## src/rtl/bcd_scan_display.sv

```systemverilog
// Six-digit multiplexed 7-segment driver for a latched 24-bit BCD value.
// New values are double-buffered and swapped in only at a scan-frame boundary.
module bcd_scan_display #(
  parameter int SCAN_DIV       = 1000,
  parameter bit SEG_ACTIVE_LOW = 1'b0
) (
  input  logic        clk,
  input  logic        rst_n,
  input  logic [23:0] bcd_in,
  input  logic        load,
  output logic [6:0]  seg,
  output logic [5:0]  dig_sel,
  output logic        err,
  output logic        upd_ack
);

  localparam int             PW        = (SCAN_DIV > 1) ? $clog2(SCAN_DIV) : 1;
  localparam logic [PW-1:0]  PRESC_MAX = PW'(SCAN_DIV - 1);
  localparam logic [6:0]     SEG_OFF   = SEG_ACTIVE_LOW ? 7'h7F : 7'h00;
  localparam logic [5:0]     DIG_OFF   = SEG_ACTIVE_LOW ? 6'h3F : 6'h00;

  logic [PW-1:0] presc_q, presc_d;
  logic [2:0]    idx_q, idx_d;
  logic [23:0]   pend_q, pend_d;
  logic          pend_valid_q, pend_valid_d;
  logic [23:0]   disp_q, disp_d;
  logic          load_q;
  logic [6:0]    seg_q, seg_d;
  logic [5:0]    dig_q, dig_d;
  logic          err_q, err_d;
  logic          upd_ack_q, upd_ack_d;

  logic       rise, tick, frame_end, xfer;
  logic [5:0] nz_from;
  logic [3:0] cur_digit;
  logic       blank;

  function automatic logic [6:0] decode(input logic [3:0] d);
    case (d)
      4'd0:    decode = 7'h3F;
      4'd1:    decode = 7'h06;
      4'd2:    decode = 7'h5B;
      4'd3:    decode = 7'h4F;
      4'd4:    decode = 7'h66;
      4'd5:    decode = 7'h6D;
      4'd6:    decode = 7'h7D;
      4'd7:    decode = 7'h07;
      4'd8:    decode = 7'h7F;
      4'd9:    decode = 7'h6F;
      default: decode = 7'h79;
    endcase
  endfunction

  assign rise      = load & ~load_q;
  assign tick      = (presc_q == PRESC_MAX);
  assign frame_end = tick && (idx_q == 3'd5);
  assign xfer      = frame_end && pend_valid_q;

  // Scan counters and double buffer. A capture coinciding with a transfer
  // keeps pend_valid set: the old pending value moves out, the new one waits.
  always_comb begin
    presc_d      = tick ? '0 : presc_q + 1'b1;
    idx_d        = idx_q;
    if (tick) idx_d = (idx_q == 3'd5) ? 3'd0 : idx_q + 3'd1;
    pend_d       = rise ? bcd_in : pend_q;
    pend_valid_d = rise ? 1'b1 : (xfer ? 1'b0 : pend_valid_q);
    disp_d       = xfer ? pend_q : disp_q;
    upd_ack_d    = xfer;
  end

  // NOTE: every variable written here gets a value before any branch, so no latch is inferred.
  always_comb begin
    nz_from[5] = |disp_q[23:20];
    for (int k = 4; k >= 0; k--) nz_from[k] = nz_from[k+1] | (|disp_q[4*k +: 4]);
    err_d = 1'b0;
    for (int k = 0; k < 6; k++) if (disp_q[4*k +: 4] > 4'd9) err_d = 1'b1;
    cur_digit = disp_q[{idx_q, 2'b00} +: 4];
    blank     = (idx_q != 3'd0) && !nz_from[idx_q];
    seg_d     = (blank ? 7'h00 : decode(cur_digit)) ^ {7{SEG_ACTIVE_LOW}};
    dig_d     = (6'b000001 << idx_q) ^ {6{SEG_ACTIVE_LOW}};
  end

  // NOTE: sequential state uses non-blocking assignments so every flop samples pre-edge values.
  always_ff @(posedge clk or negedge rst_n) begin
    if (!rst_n) begin
      presc_q      <= '0;
      idx_q        <= 3'd0;
      pend_q       <= '0;
      pend_valid_q <= 1'b0;
      disp_q       <= '0;
      load_q       <= 1'b0;
      seg_q        <= SEG_OFF;
      dig_q        <= DIG_OFF;
      err_q        <= 1'b0;
      upd_ack_q    <= 1'b0;
    end else begin
      presc_q      <= presc_d;
      idx_q        <= idx_d;
      pend_q       <= pend_d;
      pend_valid_q <= pend_valid_d;
      disp_q       <= disp_d;
      load_q       <= load;
      seg_q        <= seg_d;
      dig_q        <= dig_d;
      err_q        <= err_d;
      upd_ack_q    <= upd_ack_d;
    end
  end

  assign seg     = seg_q;
  assign dig_sel = dig_q;
  assign err     = err_q;
  assign upd_ack = upd_ack_q;

endmodule
```

## config.mk

```make
export PLATFORM = asap7
export DESIGN_NAME = bcd_scan_display
export DESIGN_NICKNAME = d
export VERILOG_FILES = /design/src/rtl/bcd_scan_display.sv
export SDC_FILE = /design/constraint.sdc
export NUM_CORES = 1
export LEC_CHECK = 0
export ABC_AREA = 1
export BUFFER_PORTS_ARGS = -buffer_cell BUFx2_ASAP7_75t_R
export CAP_MARGIN = 0
export CORE_ASPECT_RATIO = 1.75
export CORE_MARGIN = 1
export CORE_UTILIZATION = 50
export CORNER = BC
export DETAILED_ROUTE_END_ITERATION = 16
export PLACE_DENSITY = 0.68
export SYNTH_ARGS = -nofsm -noshare
export SYNTH_HDL_FRONTEND = slang
export SYNTH_SLANG_ARGS = --single-unit
export TNS_END_PERCENT = 50
```

## constraint.sdc

```tcl
# times in ps, capacitances in fF
create_clock -name clk -period 280 [get_ports clk]
set_clock_uncertainty 15 [all_clocks]
set_input_delay 28 -clock clk [delete_from_list [all_inputs] [get_ports clk]]
set_output_delay 28 -clock clk [all_outputs]
set_load 2 [all_outputs]
```

==> results of run 1 <==
cells by family after synthesis:
family / count (synthesis) / share of synthesized area
simple gates: 141 / 0.224
compound gates: 97 / 0.169
xor+xnor: 5 / 0.0140
other cells: 1 / 0.000763
flops: 78 / 0.516
buf+inv: 78 / 0.0763
worst min-delay path by stage:
| stage | to | slack, ps | depth (start not counted) |
|---|---|---|---|
| floorplan | dig_sel[0]$_DFF_PN0_ | -4 | 0 |
| global placement | load_q$_DFF_PN0_ | 15 | 1 |
| detailed placement | load_q$_DFF_PN0_ | 15 | 1 |
| CTS | presc_q[3]$_DFF_PN0_ | 3 | 4 |
| global route | presc_q[3]$_DFF_PN0_ | 8 | 5 |
| finish | upd_ack$_DFF_PN0_ | 8 | 5 |
through the flow:
step / std cells / area, µm² / hold WS, ps / total power [W]
after global placement: 611 / 65.8 / 15.0 / 0.000382
after detailed placement: 611 / 65.8 / 15.2 / 0.000383
after global routing: 707 / 73.5 / 7.83 / 0.000719
final: 707 / 73.5 / 8.34 / 0.000696
after CTS: 706 / 73.4 / 2.69 / 0.000700
after floorplan: 477 / 60.7 / -3.90 / 0.000364
layout by cell type, fill, tap and decap left out, types with 3 or more instances in the layout:
cell / count
OAI21x1: 14
NAND2x1: 36
OA21x2: 10
NOR2x1: 80
XOR2x2: 5
AOI21x1: 16
AO21x1: 49
BUFx4: 9
BUFx2: 122
BUFx6f: 3
BUFx3: 3
INVx2: 3
AND3x1: 7
INVx1: 55
DFFASRHQNx1: 78
AO21x2: 6
OR4x1: 5
AND2x2: 3
INVx3: 3
TIEHIx1: 78
INVx4: 4
sequential cells by signal (all words and copies together), names as in the netlist:
name and cells:
idx_q 3, seg 7, presc_q 10, pend_valid_q 1, err 1, upd_ack 1, load_q 1, dig_sel 6
pend_q 24, disp_q 24
power by group:
group	switching, W	total, W	internal [W]	leakage (nW)
registers	0.0000156	0.000315	0.000300	8.49
logic	0.0000429	0.0000956	0.0000527	26.4
clock network	0.000147	0.000285	0.000138	1.43
total	0.000206	0.000696	0.000490	36.3
what timing repair did:
item                                   in CTS  in global routing
endpoints found under the hold margin      48                  2
setup buffers                               0                  0
hold buffers                               79                  1
cell type report:
cell class	instances	area, µm²	area share
Tie cell	78	3.41	0.0464
Clock buffer	12	1.46	0.0198
Sequential cell	78	29.6	0.402
Multi-Input combinational cell	243	23.3	0.318
Tap cell	104	3.03	0.0413
Inverter	61	2.81	0.0383
Timing Repair Buffer	127	9.52	0.130
Clock inverter	4	0.335	0.00456
Yosys cell counts, types with 6 or more instances:
cell         count  share of area
INVx1           55          0.042
OA21x2          10          0.018
DFFASRHQNx1     78           0.52
OAI21x1         14          0.028
AND3x1           7          0.011
NOR2x1          80           0.12
AOI21x1         16          0.033
BUFx2            9          0.011
AO21x2           6          0.011
NAND2x1         36          0.055
AO21x1          49          0.075
routing by layer:
metal | vias up | track usage | part of all wire
M1 | 1566 | - | -
M2 | 2023 | 0.136 | 0.32
M3 | 102 | 0.181 | 0.59
M4 | 28 | 0.0233 | 0.061
M5 | 0 | 0.0231 | 0.026
M6 | 0 | 0 | 0
M7 | - | 0 | 0
worst max-delay path: stages, from the launching register on:
cell	delay (ps)
DFFASRHQNx1	53
NOR2x1	20
NAND3x1	21
NOR2x2	26
NAND2x2	13
BUFx6f	23
NOR2x1	16
AO21x1	18
==> qor.yml, run 1 <==
status:
  status: "complete, no violations"
final_layout:
  finish.utilization: 0.650
  syn2layout_area_growth_pct: 28.2
  diodes: 0
  nFillCells: 605
  final_nets: 625
  drive_gt1_frac: 0.295
detailed_routing:
  via_count: 3719
  dr.pass1.iters: 2
  post-route-drc-count: 0
  m2_length_um: 295
  post_drt_wl_per_cell_um: 1.31
  drt-total-wl_um: 929
  m3WireLength_um: 552
  viasPerCell: 5.26
  m4WireLength_um: 57
  first_iter_violations: 70
  ant_nets: 0
cts:
  clock_sinks: 78
  cts_resized: 0
  clk_latency_ps: 48
  clk_pin_slew_worst_paths_ps: 19
  max-clock-path-buffers: 2
  h-tree-depth: 3
  root_buffer: "BUFx4"
  cts_made_buffers: 9
  cts_tree: "built"
timing:
  max_freq_mhz: 4210
  max_slew_margin: 0.641
  grt_setup_unrepaired: "false"
  worstMarginPinSlew_ps: 115
  setup_violations: 0
  setup_ws_ps: 42.6
  setup_tns_ps: 0
  finalCritPeriodShare: 0.848
  final_hold_viol_count: 0
  drv_slew: 0
  layout_min_cycle_time_ps: 237
setup_path:
  path_max_fanout: 49
  crit_path_end_kind: "flip-flop"
  timing.critical_path.to: "disp_q[1]$_DFFE_PN0P_"
  critical_path_class: "flip-flop to flip-flop"
  ff2ff_setup_slack_ps: 43
  r2r_cells: 7
  cp.required_ps: 308
  arrival_ps: 265
  start_kind: "flip-flop"
  crit_path_start: "presc_q[0]$_DFF_PN0_"
  rr_startpoint: "presc_q[0]$_DFF_PN0_"
  r2r-end: "disp_q[1]$_DFFE_PN0P_"
die:
  rows: 52
  ioPinCount: 42
  core_um2: 113
  fp.dieH_um: 16.2
  start_util: 0.507
  die_w_um: 10.1
  dieArea_um2: 163
synth:
  yosysWarnings: 1
  syn_inst: 400
  netlist_area_um2: 57.3
  synth-seq-cells: 78
  async_reset_ff_frac: 1.00
  yosysUniqueCellTypes: 29
  synthFlopType: "DFFASRHQNx1"
  yosysSeqAreaShare: 0.516
  syn_avg_cell_area_um2: 0.143
min_path:
  min_path_type: "input port to asynchronous set/reset pin"
pwr:
  leakage_nw: 36.3
  ir_drop_mv: 2.88
  power_density_nw_per_um2: 9470
global_route:
  grt_pass1_wl_um: 1600
  grt_max_degree: 56
  grt_pass1_vias: 3794
  grt_overflow: 0
  grt.total_usage: 0.0756
placement:
  gp_congestion: 0.528
  preCtsSetupSlack_ps: 52.8
  hpwl_um: 685
  io_buffer_count: 41
flow_run:
  drv_cap: 0
Note: power is estimated with default switching activity, not from simulation.
==> run 2: changes to the inputs <==
Settings changed: ABC_AREA 1 to 0.
Clock period 280 ps to 230 ps, I/O delays scaled along.
==> qor.yml, run 2 <==
synth:
  async_reset_ff_frac: 1.00
  synthFlopType: "DFFASRHQNx1"
  netlist_area_um2: 53.6
  syn_avg_cell_area_um2: 0.161
  yosysWarnings: 1
  synth.most_common_cell: "DFFASRHQNx1"
  synth_compound_area_frac: 0.201
  synth_comb_area_leader: "compound AO/OA/AOI/OAI gates"
  synth_area_leaders: "DFFASRHQNx1 55%, AO21x1 5.9%, AOI21x1 5.7%, AND2x2 5.4%, NOR2x1 4.2%"
  yosys.area.top_type_share: 0.551
  synth_adder_area_share: 0.00245
  ys_top_cells_by_count: "78 x DFFASRHQNx1, 36 x AO21x1, 33 x AND2x2"
  yosysSeqAreaShare: 0.551
  yosysTopAreaCell: "DFFASRHQNx1"
  synth-seq-cells: 78
  yosysUniqueCellTypes: 31
  syn_inst: 334
  yosys.area_share.xor_xnor: 0.0150
  synth-simple-area-share: 0.181
setup_path:
  critical_path_class: "flip-flop to flip-flop"
  start_kind: "flip-flop"
  arrival_ps: 248
  path_max_fanout: 14
  crit_path_end_kind: "flip-flop"
  cp.required_ps: 258
timing:
  setup_violations: 0
  worstMarginPinSlew_ps: 93.5
  layout_min_cycle_time_ps: 220
  finalCritPeriodShare: 0.957
  drv_slew: 0
  grt_setup_unrepaired: "false"
  max_slew_margin: 0.708
  max_freq_mhz: 4540
  final_hold_viol_count: 0
  setup_tns_ps: 0
placement:
  placed_cell_area_um2: 63.7
  place_inst: 559
  io_buffer_count: 41
  gp_congestion: 0.527
  hpwl_um: 685
final_layout:
  syn2layout_area_growth_pct: 32.9
  diodes: 0
  final_nets: 576
  layout_common_cells: "121 x BUFx2, 78 x DFFASRHQNx1, 78 x TIEHIx1"
  fin_cells: 654
  top_regs: "disp_q: 24 flops, pend_q: 24 flops, presc_q: 10 flops"
  stdcell_area_um2: 71.3
  final_common_cell: "BUFx2"
  drive_gt1_frac: 0.412
  nFillCells: 563
  finish.utilization: 0.679
global_route:
  grt_pass1_wl_um: 1600
  grt.total_usage: 0.0807
  grt_max_degree: 30
  grt_overflow: 0
  grt_pass1_vias: 3695
detailed_routing:
  first_iter_violations: 38
  via_count: 3648
  drt-total-wl_um: 931
  dr.pass1.iters: 3
  ant_nets: 0
  post_drt_wl_per_cell_um: 1.42
  viasPerCell: 5.58
  post-route-drc-count: 0
die:
  core_um2: 105
  fp.dieH_um: 15.7
  rows: 50
  dieArea_um2: 154
  die_w_um: 9.83
  start_util: 0.511
  ioPinCount: 42
cts:
  max-clock-path-buffers: 2
  root_buffer: "BUFx4"
  clock_sinks: 78
  cts_made_buffers: 9
  clk_latency_ps: 47
  cts_tree: "built"
  h-tree-depth: 3
  clk_pin_slew_worst_paths_ps: 19
flow_run:
  drv_cap: 0
pwr:
  total_power_w: 0.000841
  power_density_nw_per_um2: 11800
  ir_drop_mv: 3.93
  leakage_nw: 36.4
min_path:
  min_path_type: "input port to asynchronous set/reset pin"
status:
  status: "complete, no violations"
run 2: metrics by stage:
stage | setup slack, ps | hold WS (ps)
global route | 5.44 | 0.458
detailed placement | 8.43 | 10.2
global placement | 10.4 | 9.84
finish | 9.97 | 0.922
CTS | 4.99 | 1.22
floorplan | 1.77 | -8.90
run 2: kinds of logic (layout without fill, tap and decap cells):
logic type      Yosys count  in the layout
flops                    78             78
fa+ha+maj                 1              1
compound gates           97             97
buf+inv                  43            186
xor+xnor                  5              5
simple gates            109            109
other cells               1             78
run 2: area by class of cell:
cell class / instances / area, µm² / share of cell area
inverter: 29 / 1.31 / 0.0184
sequential: 78 / 29.6 / 0.415
tap: 100 / 2.92 / 0.0409
clock buffer: 12 / 1.40 / 0.0196
timing repair buffer: 141 / 10.8 / 0.152
multi-input combinational: 212 / 21.5 / 0.301
clock inverter: 4 / 0.350 / 0.00491
tie: 78 / 3.41 / 0.0479
run 2: timing repair:
| item | in CTS | in global routing |
|---|---|---|
| hold buffers | 79 | 0 |
| endpoints found under the setup margin | 0 | 1 |
| endpoints found under the hold margin | 52 | 0 |
| gates resized for setup | 0 | 2 |
| setup buffers | 0 | 0 |
run 2: where the power goes:
group | internal [W] | leakage [nW] | switching [W]
logic | 0.0000635 | 26.6 | 0.0000532
clock network | 0.000159 | 1.37 | 0.000180
registers | 0.000365 | 8.49 | 0.0000208
total | 0.000587 | 36.4 | 0.000254
run 2: worst max-delay path, cell delays in order, from the launching register on:
cell and delay, ps:
DFFASRHQNx1 52, BUFx6f 21, NAND2x1 7, OA211x2 29
AO221x2 36, OR4x1 28, OA211x2 26
run 2: layer usage:
metal  part of all wire  track usage  vias to the layer above  wire, µm
M5                0.048       0.0375                        0        45
M7                    0            0                        -         0
M1                    -            -                     1477         -
M2                 0.31        0.142                     1988       289
M6                    0            0                        0         0
M3                 0.58        0.190                      150       538
M4                0.062       0.0206                       33        58
run 2: path summary, 6_finish.rpt:
kind | startpoint | end | slack, ps | cells past startpoint
setup / recovery | idx_q[1]$_DFFE_PN0P_ | seg[3]$_DFF_PN0_ | 10 | 6
hold / removal | rst_n | pend_q[18]$_DFFE_PN0P_ | 0.9 | 4
setup reg to reg | idx_q[1]$_DFFE_PN0P_ | seg[3]$_DFF_PN0_ | 10 | 6
hold reg to reg | pend_q[19]$_DFFE_PN0P_ | disp_q[19]$_DFFE_PN0P_ | 24 | 1
max in group asynchronous | rst_n | err$_DFF_PN0_ | 165 | 4
min in group clk | load | load_q$_DFF_PN0_ | 7 | 5
==> run 3: changes to the inputs <==
Settings changed: BUFFER_PORTS_ARGS -buffer_cell BUFx2_ASAP7_75t_R to -buffer_cell BUFx4_ASAP7_75t_R, GPL_ROUTABILITY_DRIVEN set to 0, PLACE_DENSITY 0.68 to 0.71.
Clock period 230 ps to 190 ps, I/O delays scaled along.
==> qor.yml, run 3 (synthesis results as in run 2) <==
setup_path:
  cp.required_ps: 209
  rr_startpoint: "idx_q[1]$_DFFE_PN0P_"
  critical_path_class: "flip-flop to flip-flop"
  slowest_delay_ps: 51
  r2r_cells: 7
  slowest_stage: "DFFASRHQNx1"
  cpMostUsedCell: "BUFx6f"
  start_kind: "flip-flop"
  r2r-end: "upd_ack$_DFF_PN0_"
  path_max_fanout: 12
  ff2ff_setup_slack_ps: -26
  path_delay_family: "buffers and inverters"
  arrival_ps: 235
  path_buf_inv: 5
  crit_path_end_kind: "flip-flop"
  crit_chain: "BUFx6f, INVx2, OR3x1, OR4x2, BUFx6f, INVx6, BUFx12f"
global_route:
  grt_max_degree: 50
  grt_pass1_wl_um: 1700
  grt_pass1_vias: 3972
  grt.total_usage: 0.0849
  grt_overflow: 0
final_layout:
  final_nets: 617
  layout_common_cells: "81 x BUFx2, 78 x DFFASRHQNx1, 78 x TIEHIx1"
  stdcell_area_um2: 77.0
  diodes: 0
  final_common_cell: "BUFx2"
  fin_cells: 695
  syn2layout_area_growth_pct: 43.7
  top_regs: "disp_q: 24 flops, pend_q: 24 flops, presc_q: 10 flops"
  drive_gt1_frac: 0.454
pwr:
  p_clk_frac: 0.407
  p_int_w: 0.000719
  switchingPower_w: 0.000322
  ir_drop_mv: 5.83
  total_power_w: 0.00104
  pwr-share-seq: 0.448
  switching_share: 0.309
  leakage_nw: 45.5
  power_density_nw_per_um2: 13500
  power_frac_comb: 0.145
timing:
  layout_min_cycle_time_ps: 216
  worstMarginPinSlew_ps: 122
  setup_violations: 36
  final_hold_viol_count: 0
  max_slew_margin: 0.620
  whs_ps: 4.93
  grt_setup_unrepaired: "true"
  finalCritPeriodShare: 1.14
  drv_slew: 0
  max_freq_mhz: 4630
  setup_ws_ps: -26.2
die:
  fp.dieH_um: 15.7
  rows: 50
  ioPinCount: 42
  core_um2: 105
  dieArea_um2: 154
  die_w_um: 9.83
  start_util: 0.511
placement:
  placed_cell_area_um2: 68.1
  place_inst: 593
  io_buffer_count: 41
  hpwl_um: 707
detailed_routing:
  post-route-drc-count: 0
  via_count: 3856
  drt-total-wl_um: 1020
  ant_nets: 0
  post_drt_wl_per_cell_um: 1.47
  dr.pass1.iters: 3
  viasPerCell: 5.55
  first_iter_violations: 27
cts:
  h-tree-depth: 3
  clk_latency_ps: 48
  clock_sinks: 78
  clk_pin_slew_worst_paths_ps: 20
  cts_tree: "built"
  max-clock-path-buffers: 2
  cts_made_buffers: 9
  root_buffer: "BUFx4"
status:
  violations: "negative setup slack"
  status: "finished with violations"
flow_run:
  drv_cap: 0
min_path:
  min_path_type: "input port to asynchronous set/reset pin"
run 3: metrics by stage:
step | setup TNS (ps) | setup slack, ps | utilization
floorplan | -1044 | -37.3 | -
CTS | -735 | -24.1 | 0.724
finish | -758 | -26.2 | 0.734
global route | -941 | -30.8 | 0.734
detailed placement | -666 | -25.6 | 0.649
global placement | -609 | -22.5 | 0.649
run 3: worst max-delay path by stage:
stage	slack [ps]	depth (start not counted)	from	to
CTS	-24	7	idx_q[1]$_DFFE_PN0P_	seg[1]$_DFF_PN0_
floorplan	-37	6	presc_q[0]$_DFF_PN0_	disp_q[19]$_DFFE_PN0P_
global route	-31	8	idx_q[1]$_DFFE_PN0P_	disp_q[22]$_DFFE_PN0P_
finish	-26	7	idx_q[1]$_DFFE_PN0P_	upd_ack$_DFF_PN0_
detailed placement	-26	6	idx_q[1]$_DFFE_PN0P_	seg[3]$_DFF_PN0_
global placement	-22	7	idx_q[1]$_DFFE_PN0P_	seg[1]$_DFF_PN0_
run 3: final cells by class:
| cell class | instances | area [µm²] |
|---|---|---|
| repair buffers | 182 | 16.3 |
| multi-input cells | 212 | 21.7 |
| flip-flops and latches | 78 | 29.6 |
| tie cells | 78 | 3.41 |
| clock inverters | 5 | 0.481 |
| inverters | 29 | 1.36 |
| well taps | 100 | 2.92 |
| clock buffers | 11 | 1.33 |
| fillers | 509 | 27.9 |
run 3: worst reg2reg max path, stage by stage, from the launching register on:
cell and delay, ps:
DFFASRHQNx1 51, BUFx6f 20, INVx2 8, OR3x1 24
OR4x2 36, BUFx6f 19, INVx6 12, BUFx12f 16
run 3: what timing repair did:
item	in CTS	in global routing
setup buffers	2	1
pin swaps	8	7
hold buffers	80	0
gates resized for setup	2	13
endpoints found under the setup margin	38	38
hold endpoints to repair	61	0
cloned	0	3
run 3: routing by layer:
layer	wire [µm]	part of all wire	up-vias	global-route usage
M1	-	-	1559	-
M2	319	0.31	2118	0.147
M3	606	0.59	147	0.203
M4	57	0.056	32	0.0259
M5	40	0.039	0	0.0335
M6	0	0	0	0
M7	0	0	-	0
run 3: power by group through the flow:
stage | sequential (W) | combinational [W] | clock (W)
2_1_floorplan | 0.000476 | 0.0000606 | 0
3_3_place_gp | 0.000479 | 0.0000949 | 0
3_5_place_dp | 0.000479 | 0.0000962 | 0
4_1_cts | 0.000467 | 0.000147 | 0.000427
5_1_grt | 0.000468 | 0.000159 | 0.000446
6_report | 0.000466 | 0.000150 | 0.000424
